==> src/rtl/ecc_20_wr_enc_if.sv <==
// Upstream word handshake and memory write port of the ECC write encoder.
interface ecc_20_wr_enc_if #(parameter int ADDR_WIDTH = 4);
   logic                  in_valid;
   logic                  in_ready;
   logic [19:0]           in_data;
   logic                  bypass;
   logic                  mem_full;
   logic                  mem_we;
   logic [ADDR_WIDTH-1:0] mem_waddr;
   logic [19:0]           mem_wdata;
   logic [5:0]            mem_wparity;

   modport master (
      output in_valid, in_data, bypass, mem_full,
      input  in_ready, mem_we, mem_waddr, mem_wdata, mem_wparity
   );

   modport slave (
      input  in_valid, in_data, bypass, mem_full,
      output in_ready, mem_we, mem_waddr, mem_wdata, mem_wparity
   );
endinterface

==> src/rtl/ecc_20_wr_enc.sv <==
// 20-bit ECC write encoder: one output stage, sequential write address,
// armed single/double bit error injection into the stored codeword.
module ecc_20_wr_enc #(
   parameter int ADDR_WIDTH = 4,
   parameter int CNT_WIDTH  = 16
) (
   input  logic                 clk,
   input  logic                 rst_n,
   ecc_20_wr_enc_if.slave       bus,
   input  logic                 inj_sbit,
   input  logic                 inj_dbit,
   input  logic [4:0]           inj_pos,
   output logic                 inj_done,
   output logic [CNT_WIDTH-1:0] wr_cnt
);
   typedef enum logic [1:0] {IDLE, ARM_S, ARM_D} inj_state_t;

   inj_state_t            state;
   logic [4:0]            arm_pos;
   logic                  s_valid;
   logic                  s_inj;
   logic [25:0]           s_cw;
   logic [ADDR_WIDTH-1:0] waddr;

   logic        accept, write;
   logic        use_inj, use_dbl;
   logic [4:0]  use_pos;
   logic [25:0] flip, clean_cw;

   function automatic logic [5:0] calc_par(input logic [19:0] d);
      logic [5:0] p;
      p[0] = d[0]^d[1]^d[3]^d[4]^d[6]^d[8]^d[10]^d[11]^d[13]^d[15]^d[17]^d[19];
      p[1] = d[0]^d[2]^d[3]^d[5]^d[6]^d[9]^d[10]^d[12]^d[13]^d[16]^d[17];
      p[2] = d[1]^d[2]^d[3]^d[7]^d[8]^d[9]^d[10]^d[14]^d[15]^d[16]^d[17];
      p[3] = d[4]^d[5]^d[6]^d[7]^d[8]^d[9]^d[10]^d[18]^d[19];
      p[4] = ^d[19:11];
      p[5] = d[0]^d[1]^d[2]^d[4]^d[5]^d[7]^d[10]^d[11]^d[12]^d[14]^d[17]^d[18];
      return p;
   endfunction

   assign bus.in_ready = !s_valid || !bus.mem_full;
   assign accept       = bus.in_valid && bus.in_ready;
   assign write        = s_valid && !bus.mem_full;

   assign bus.mem_we      = write;
   assign bus.mem_waddr   = waddr;
   assign bus.mem_wdata   = s_cw[19:0];
   assign bus.mem_wparity = s_cw[25:20];
   assign inj_done        = write && s_inj;

   // Parity is taken from the clean payload; the flip mask is applied afterwards.
   assign clean_cw = {(bus.bypass ? 6'b000000 : calc_par(bus.in_data)), bus.in_data};

   // An arm request in the accepting cycle takes effect on that very word.
   always_comb begin
      use_inj = 1'b1;
      use_dbl = inj_dbit;
      use_pos = inj_pos;
      if (!(inj_sbit || inj_dbit)) begin
         use_inj = (state != IDLE);
         use_dbl = (state == ARM_D);
         use_pos = arm_pos;
      end
      flip = '0;
      if (use_inj && (use_pos < 5'd26)) begin
         flip[use_pos] = 1'b1;
         if (use_dbl) flip[(use_pos == 5'd25) ? 5'd0 : use_pos + 5'd1] = 1'b1;
      end
   end

   always_ff @(posedge clk or negedge rst_n) begin
      if (!rst_n) begin
         s_valid <= 1'b0;
         s_inj   <= 1'b0;
         s_cw    <= '0;
         waddr   <= '0;
         wr_cnt  <= '0;
      end else begin
         if (accept) begin
            s_valid <= 1'b1;
            s_cw    <= clean_cw ^ flip;
            s_inj   <= use_inj;
         end else if (write) begin
            s_valid <= 1'b0;
         end
         if (write) begin
            waddr  <= waddr + 1'b1;
            wr_cnt <= wr_cnt + 1'b1;
         end
      end
   end

   always_ff @(posedge clk or negedge rst_n) begin
      if (!rst_n) begin
         state   <= IDLE;
         arm_pos <= '0;
      end else if (accept) begin
         state <= IDLE;
      end else if (inj_dbit) begin
         state   <= ARM_D;
         arm_pos <= inj_pos;
      end else if (inj_sbit) begin
         state   <= ARM_S;
         arm_pos <= inj_pos;
      end
   end
endmodule

==> src/flat_wrapper.sv <==
// flat-port wrapper written by rule: the top's interface ports become plain ports
module ecc_20_wr_enc_flat 
#(
   parameter int ADDR_WIDTH = 4,
   parameter int CNT_WIDTH  = 16
)
  (clk, rst_n, inj_sbit, inj_dbit, inj_pos, inj_done, wr_cnt, bus_in_valid, bus_in_data, bus_bypass, bus_mem_full, bus_in_ready, bus_mem_we, bus_mem_waddr, bus_mem_wdata, bus_mem_wparity);
  ecc_20_wr_enc_if #(.ADDR_WIDTH(ADDR_WIDTH)) bus_i ();
  input  logic clk;
  input  logic rst_n;
  input  logic inj_sbit;
  input  logic inj_dbit;
  input  logic [4:0] inj_pos;
  output logic inj_done;
  output logic [CNT_WIDTH-1:0] wr_cnt;
  input wire logic [$bits(bus_i.in_valid)-1:0] bus_in_valid;
  input wire logic [$bits(bus_i.in_data)-1:0] bus_in_data;
  input wire logic [$bits(bus_i.bypass)-1:0] bus_bypass;
  input wire logic [$bits(bus_i.mem_full)-1:0] bus_mem_full;
  output wire logic [$bits(bus_i.in_ready)-1:0] bus_in_ready;
  output wire logic [$bits(bus_i.mem_we)-1:0] bus_mem_we;
  output wire logic [$bits(bus_i.mem_waddr)-1:0] bus_mem_waddr;
  output wire logic [$bits(bus_i.mem_wdata)-1:0] bus_mem_wdata;
  output wire logic [$bits(bus_i.mem_wparity)-1:0] bus_mem_wparity;
  assign bus_i.in_valid = bus_in_valid;
  assign bus_i.in_data = bus_in_data;
  assign bus_i.bypass = bus_bypass;
  assign bus_i.mem_full = bus_mem_full;
  assign bus_in_ready = bus_i.in_ready;
  assign bus_mem_we = bus_i.mem_we;
  assign bus_mem_waddr = bus_i.mem_waddr;
  assign bus_mem_wdata = bus_i.mem_wdata;
  assign bus_mem_wparity = bus_i.mem_wparity;
  ecc_20_wr_enc #(.ADDR_WIDTH(ADDR_WIDTH), .CNT_WIDTH(CNT_WIDTH)) u_core (.clk(clk), .rst_n(rst_n), .bus(bus_i), .inj_sbit(inj_sbit), .inj_dbit(inj_dbit), .inj_pos(inj_pos), .inj_done(inj_done), .wr_cnt(wr_cnt));
endmodule
==> config.mk <==
export PLATFORM = asap7
export DESIGN_NAME = ecc_20_wr_enc_flat
export DESIGN_NICKNAME = d
export VERILOG_FILES = /design/src/rtl/ecc_20_wr_enc_if.sv /design/src/rtl/ecc_20_wr_enc.sv /design/src/flat_wrapper.sv
export SDC_FILE = /design/constraint.sdc
export NUM_CORES = 1
export LEC_CHECK = 0
export ABC_AREA = 1
export ABC_CLOCK_PERIOD_IN_PS = 610
export BUFFER_PORTS_ARGS = -buffer_cell BUFx2_ASAP7_75t_R
export CAP_MARGIN = 20
export CORE_ASPECT_RATIO = 1.25
export CORE_UTILIZATION = 60
export CORNER = BC
export DETAILED_ROUTE_END_ITERATION = 12
export PLACE_DENSITY = 0.89
export SLEW_MARGIN = 20
export SYNTH_ARGS = -nofsm -noshare
export SYNTH_HDL_FRONTEND = slang
export SYNTH_SLANG_ARGS = --single-unit
==> constraint.sdc <==
# times in ps, capacitances in fF
create_clock -name clk -period 610 [get_ports clk]
set_input_delay 122 -clock clk [delete_from_list [all_inputs] [get_ports clk]]
set_output_delay 122 -clock clk [all_outputs]
set_load 1 [all_outputs]
==> impl_metrics.env, run 1 <==
export IMPL_rsz0062_at_grt="false"
export IMPL_synth_area_top_cells="DFFASRHQNx1 32%, XOR2x2 16%, NOR2x1 6.7%"
export IMPL_drt_wl_total_mm=1.21
export IMPL_max_slew_margin_pct=42.9
export IMPL_slowest_stage="INVx1"
export IMPL_clkTransAtPathRegs_ps=23
export IMPL_die_h_um=13.6
export IMPL_top_layer="M5"
export IMPL_synthFlopType="DFFASRHQNx1"
export IMPL_num_vias=4295
export IMPL_setup_viol=0
export IMPL_status="complete, no violations"
export IMPL_cap_violations=0
export IMPL_grtUsageTotal_pct=10.1
export IMPL_ys_seq_area_share_pct=32.1
export IMPL_drv_slew=0
export IMPL_die_area_sq_um=154
export IMPL_r2r_start="u_core.s_valid"
export IMPL_arrival_ps=383
export IMPL_worstSetupPathType="in -> reg"
export IMPL_final_common_cell="BUFx2"
export IMPL_power_density_nw_per_um2=7020
export IMPL_die_width_um=11.3
export IMPL_fmax_mhz=2850
export IMPL_cts_hold_buf=0
export IMPL_synth_top_area_share_pct=32.1
export IMPL_grt_ovfl_total=0
export IMPL_drt_initial_drc_count=43
export IMPL_cts_setup_buffers=0
export IMPL_cts_tree="built"
export IMPL_wl_m2_um=376
export IMPL_cts_max_path_buffers=2
export IMPL_synthToLayoutAreaGrowth_pct=16.8
export IMPL_slowest_delay_ps=37
export IMPL_place_hpwl_mm=1.02
export IMPL_io_pins=81
export IMPL_mostFrequentLayoutCells="80 x BUFx2, 78 x INVx1, 64 x XOR2x2, 55 x DFFASRHQNx1, 55 x TIEHIx1"
export IMPL_drive_gt1_share_pct=35.1
export IMPL_gp_congestion=0.549
export IMPL_cts_buffers=5
export IMPL_nets=643
export IMPL_synth_distinct_cells=31
export IMPL_route_detailed_drc=0
export IMPL_reg2reg_to="u_core.state[0]"
export IMPL_setup_tns_ps=0
export IMPL_core_area_sq_um=105
export IMPL_hold_path_depth=2
export IMPL_hold_viol=0
export IMPL_cp_common_cell="INVx1"
export IMPL_worst_ir_drop_vdd_uv=3900
export IMPL_path_max_fanout=12
export IMPL_period_share_pct=57.4
export IMPL_path_cells="BUFx2, INVx2, NAND2x2, OAI21x1, NOR2x2, INVx1, OA21x2, INVx1, AOI21x1, NAND2x1, XNOR2x1, AO21x2"
export IMPL_drtPass1Iterations=3
export IMPL_route_m4_wl_um=124
export IMPL_min_from="u_core.s_cw[7]"
export IMPL_hp_class="reg -> reg"
export IMPL_grt_pass1_wl_mm=2.00
export IMPL_p_leak_nw=42.4
export IMPL_row_count=42
export IMPL_syn_inst=480
export IMPL_wl_per_cell_um=1.73
export IMPL_r2r_cells=5
export IMPL_cts_resized=0
export IMPL_drtAntennaViolNets=0
export IMPL_dr_wl_m3_um=667
export IMPL_crit_path_end_kind="flop"
export IMPL_r2r_setup_slack_ps=310
export IMPL_startpoint_type="input port"
export IMPL_start_util_pct=62.0
export IMPL_worstMarginPinSlew_ps=183
export IMPL_hold_path_end="u_core.s_cw[7]"
export IMPL_ys_seq_elements=55
export IMPL_hold_slack_ps=47.2
export IMPL_required_ps=642
export IMPL_synth_area_sq_um=65.0
export IMPL_root_buffer="BUFx4"
export IMPL_min_period_ps=350
export IMPL_avgViaCountPerCell=6.17
export IMPL_antenna_cells=0
export IMPL_clock_latency_ps=46
export IMPL_port_buffers=80
export IMPL_grt_pass1_vias=4365
export IMPL_synth_top_area_cell="DFFASRHQNx1"
export IMPL_syn_area_per_cell_sq_um=0.135
export IMPL_fin_worst_skew_ps=3.09
export IMPL_yosys_warnings=1
export IMPL_cts_sinks=55
export IMPL_htree_levels=2
export IMPL_synth_async_reset_ratio_pct=100
export IMPL_grt_max_degree=56
==> synthesized netlist by cell type, types with 5 or more instances <==
cell          n
AND2x2        6
AND3x1        8
AO21x1       25
AO21x2        6
AOI21x1      17
BUFx2         7
DFFASRHQNx1  55
INVx1        78
INVx2         6
NAND2x1      45
NAND2x2      10
NOR2x1       50
NOR2x2        6
NOR3x1        5
OA21x2       10
OAI21x1      36
XNOR2x1       8
XNOR2x2      12
XOR2x2       64
==> how the worst max path moves through the flow <==
stage / startpoint / endpoint / slack [ps] / cells past startpoint
floorplan: inj_dbit / u_core.s_cw[14] / 275 / 13
global placement: inj_dbit / u_core.s_cw[17] / 221 / 12
detailed placement: inj_dbit / u_core.s_cw[17] / 215 / 12
CTS: inj_dbit / u_core.s_cw[17] / 263 / 12
global route: inj_dbit / u_core.s_cw[17] / 253 / 12
finish: inj_dbit / u_core.s_cw[17] / 260 / 12
==> power breakdown <==
part	switching, mW	total (mW)	internal (mW)
Clock	0.0478	0.0818	0.0340
Sequential	0.0254	0.187	0.161
Combinational	0.129	0.265	0.135
==> sequential cells by signal, summed over array words and instances, names as in the netlist <==
signal	count
u_core.s_cw	26
u_core.wr_cnt	16
u_core.arm_pos	5
u_core.bus.mem_waddr	4
u_core.state	2
u_core.s_inj	1
u_core.s_valid	1
==> cells by family after synthesis <==
kind of cell	after synthesis	share of synthesized area, %
XOR/XNOR	88	22.0
AND/OR/NAND/NOR	147	23.1
buffers and inverters	94	7.16
other	1	0.0673
AO/OA/AOI/OAI	95	15.6
flip-flops	55	32.1
==> stage by stage <==
stage	total power, mW	worst slack, ps	instance area, sq um	utilization (%)	cells
after floorplan	0.394	275	67.3	-	534
after global placement	0.451	221	74.7	71.4	688
after detailed placement	0.456	215	74.7	71.4	688
after CTS	0.536	263	75.9	72.5	696
after global routing	0.552	253	75.9	72.5	696
final	0.533	260	75.9	72.5	696
==> routing by layer <==
metal,GRT usage [%],up-vias
M6,0,0
M7,0,-
M5,2.29,0
M3,23.9,245
M1,-,1658
M2,19.9,2350
M4,2.37,42
==> worst max-delay path, delay by kind of cell <==
kind | cells | cell delay, ps
AOI/OAI and AO/OA | 4 | 90
xor gates and xnor gates | 1 | 17
buffers and inverters | 4 | 90
and+or+nand+nor | 3 | 57
==> cell type report <==
cell class / count / area, sq um
timing repair buffer: 80 / 5.83
fill: 522 / 28.8
tap: 84 / 2.45
multi-input combinational: 330 / 39.4
clock buffer: 6 / 0.744
sequential: 55 / 20.8
tie: 55 / 2.41
clock inverter: 2 / 0.423
inverter: 84 / 3.76
Power figures use the tool's default switching activity.
==> run 2: changes to the inputs <==
--- a/config.mk
+++ b/config.mk
@@ -5,15 +5,15 @@
 export SDC_FILE = /design/constraint.sdc
 export NUM_CORES = 1
 export LEC_CHECK = 0
-export ABC_AREA = 1
-export ABC_CLOCK_PERIOD_IN_PS = 610
+export ABC_AREA = 0
+export ABC_CLOCK_PERIOD_IN_PS = 313
 export BUFFER_PORTS_ARGS = -buffer_cell BUFx2_ASAP7_75t_R
 export CAP_MARGIN = 20
 export CORE_ASPECT_RATIO = 1.25
-export CORE_UTILIZATION = 60
+export CORE_UTILIZATION = 52
 export CORNER = BC
 export DETAILED_ROUTE_END_ITERATION = 12
-export PLACE_DENSITY = 0.89
+export PLACE_DENSITY = 0.83
 export SLEW_MARGIN = 20
 export SYNTH_ARGS = -nofsm -noshare
 export SYNTH_HDL_FRONTEND = slang
==> constraint.sdc (replaced) <==
# times in ps, capacitances in fF
create_clock -name clk -period 313 [get_ports clk]
set_input_delay 62.6 -clock clk [delete_from_list [all_inputs] [get_ports clk]]
set_output_delay 62.6 -clock clk [all_outputs]
set_load 1 [all_outputs]
==> impl_metrics.env, run 2 <==
export IMPL_fmax_mhz=3630
export IMPL_row_count=43
export IMPL_syn_inst=408
export IMPL_grtUsageTotal_pct=9.04
export IMPL_route_m4_wl_um=106
export IMPL_core_area_sq_um=108
export IMPL_root_buffer="BUFx4"
export IMPL_ys_seq_area_share_pct=36.5
export IMPL_grt_pass1_wl_mm=1.84
export IMPL_cts_buffers=5
export IMPL_synth_top_area_share_pct=36.5
export IMPL_crit_path_end_kind="flop"
export IMPL_drt_initial_drc_count=153
export IMPL_synth_commonest_cells="61 x XNOR2x2, 58 x INVx1, 55 x DFFASRHQNx1"
export IMPL_port_buffers=80
export IMPL_min_period_ps=276
export IMPL_cts_max_path_buffers=2
export IMPL_reg2reg_to="u_core.wr_cnt[15]"
export IMPL_r2r_cells=7
export IMPL_drt_wl_total_mm=1.13
export IMPL_endpoint="u_core.wr_cnt[15]"
export IMPL_startpoint_type="flop"
export IMPL_synth_area_sq_um=57.2
export IMPL_arrival_ps=309
export IMPL_top_layer="M5"
export IMPL_p_leak_nw=39.1
export IMPL_cts_hold_buf=0
export IMPL_final_common_cell="BUFx2"
export IMPL_hp_class="in -> reg"
export IMPL_drive_gt1_share_pct=45.8
export IMPL_cap_violations=0
export IMPL_grt_max_degree=56
export IMPL_cts_resized=0
export IMPL_route_detailed_drc=0
export IMPL_wl_m2_um=377
export IMPL_antenna_cells=0
export IMPL_drtPass1Iterations=4
export IMPL_fillerInstances=560
export IMPL_setup_tns_ps=0
export IMPL_place_hpwl_um=906
export IMPL_r2r_start="u_core.wr_cnt[1]"
export IMPL_synthFlopType="DFFASRHQNx1"
export IMPL_hold_viol=0
export IMPL_num_vias=4042
export IMPL_rsz0062_at_grt="false"
export IMPL_mostFrequentLayoutCells="80 x BUFx2, 61 x XNOR2x2, 58 x INVx1, 55 x DFFASRHQNx1, 55 x TIEHIx1"
export IMPL_die_h_um=13.7
export IMPL_power_density_nw_per_um2=14600
export IMPL_start_util_pct=52.7
export IMPL_status="complete, no violations"
export IMPL_setup_slack_ps=37.2
export IMPL_nets=573
export IMPL_io_pins=81
export IMPL_drtAntennaViolNets=0
export IMPL_multi_input_area_sq_um=32.6
export IMPL_die_width_um=11.4
export IMPL_synth_async_reset_ratio_pct=100
export IMPL_path_max_fanout=4
export IMPL_grt_pass1_vias=3886
export IMPL_cts_sinks=55
export IMPL_synth_top_area_cell="DFFASRHQNx1"
export IMPL_ys_seq_elements=55
export IMPL_required_ps=347
export IMPL_syn_area_per_cell_sq_um=0.140
export IMPL_largest_reg_flops=26
export IMPL_reg_top3="u_core.s_cw x26, u_core.wr_cnt x16, u_core.arm_pos x5"
export IMPL_dr_wl_m3_um=591
export IMPL_cts_tree="built"
export IMPL_place_ws_ps=13.8
export IMPL_setup_worst_path_start="u_core.wr_cnt[1]"
export IMPL_worstMarginPinSlew_ps=200
export IMPL_setup_viol=0
export IMPL_grt_ovfl_total=0
export IMPL_die_area_sq_um=156
export IMPL_drv_slew=0
export IMPL_fin_worst_skew_ps=3.53
export IMPL_max_slew_margin_pct=37.6
export IMPL_synth_most_common_cell="XNOR2x2"
export IMPL_synth_distinct_cells=29
export IMPL_power_mw=1.00
export IMPL_r2r_setup_slack_ps=37
export IMPL_synth_area_top_cells="DFFASRHQNx1 36%, XNOR2x2 17%, OA21x2 7.0%"
export IMPL_htree_levels=2
export IMPL_clock_latency_ps=46
export IMPL_min_from="inj_pos[0]"
export IMPL_cts_setup_buffers=0
export IMPL_worst_ir_drop_vdd_uv=6160
export IMPL_gp_congestion=0.551
export IMPL_yosys_warnings=1
export IMPL_ff_latch_area_sq_um=20.8
export IMPL_synthToLayoutAreaGrowth_pct=19.5
export IMPL_avgViaCountPerCell=6.44
export IMPL_worstSetupPathType="reg -> reg"
export IMPL_wl_per_cell_um=1.80
export IMPL_regMostFlops="u_core.s_cw"
export IMPL_clkTransAtPathRegs_ps=24
export IMPL_period_share_pct=88.1
## run 2: power breakdown
group          internal (mW)  total (mW)  switching, mW
clock network         0.0476       0.143         0.0953
logic                  0.284       0.482          0.198
registers              0.328       0.376         0.0484
total                  0.659        1.00          0.342
## run 2: stage by stage
| stage | utilization [%] | instances | hold slack (ps) | area [sq um] |
|---|---|---|---|---|
| 4_1_cts | 63.0 | 628 | 29.1 | 68.3 |
| 3_3_place_gp | 62.1 | 620 | 42.2 | 67.3 |
| 5_1_grt | 63.0 | 628 | 28.6 | 68.3 |
| 3_5_place_dp | 62.1 | 620 | 43.3 | 67.3 |
| 6_report | 63.0 | 628 | 29.9 | 68.3 |
| 2_1_floorplan | - | 462 | 41.2 | 59.5 |
## run 2: worst max-delay path, stage by stage, from the launching register on
cell	delay, ps
DFFASRHQNx1	52
OR5x1	44
OR3x2	32
OR3x2	27
OR4x2	33
OR4x2	36
OR3x2	28
XNOR2x1	9
## run 2: cell families after synthesis
family,count (synthesis),synth area share (%)
DFF,55,36.5
buffers and inverters,72,6.35
other,1,0.0765
AOI/OAI and AO/OA,105,18.9
and+or+nand+nor,92,14.9
xor gates and xnor gates,83,23.3
## run 2: worst min-delay path by stage
stage | to | slack [ps] | depth (start not counted)
final | u_core.arm_pos[0] | 30 | 3
after global routing | u_core.arm_pos[0] | 29 | 3
after CTS | u_core.arm_pos[0] | 29 | 3
after detailed placement | u_core.wr_cnt[15] | 43 | 2
after global placement | u_core.wr_cnt[15] | 42 | 2
after floorplan | u_core.arm_pos[0] | 41 | 1
## run 2: area by class of cell
type / count / share of cell area (%)
clock buffer: 5 / 0.747
clock inverter: 3 / 0.768
inverter: 58 / 3.71
multi-input combinational: 280 / 47.8
sequential: 55 / 30.5
tap: 86 / 3.67
tie: 55 / 3.52
timing repair buffer: 86 / 9.30
## run 2: metal layers
layer | up-vias | global-route usage (%)
M1 | 1547 | -
M2 | 2207 | 19.3
M3 | 228 | 18.9
M4 | 60 | 2.42
M5 | 0 | 3.39
M6 | 0 | 0
M7 | - | 0
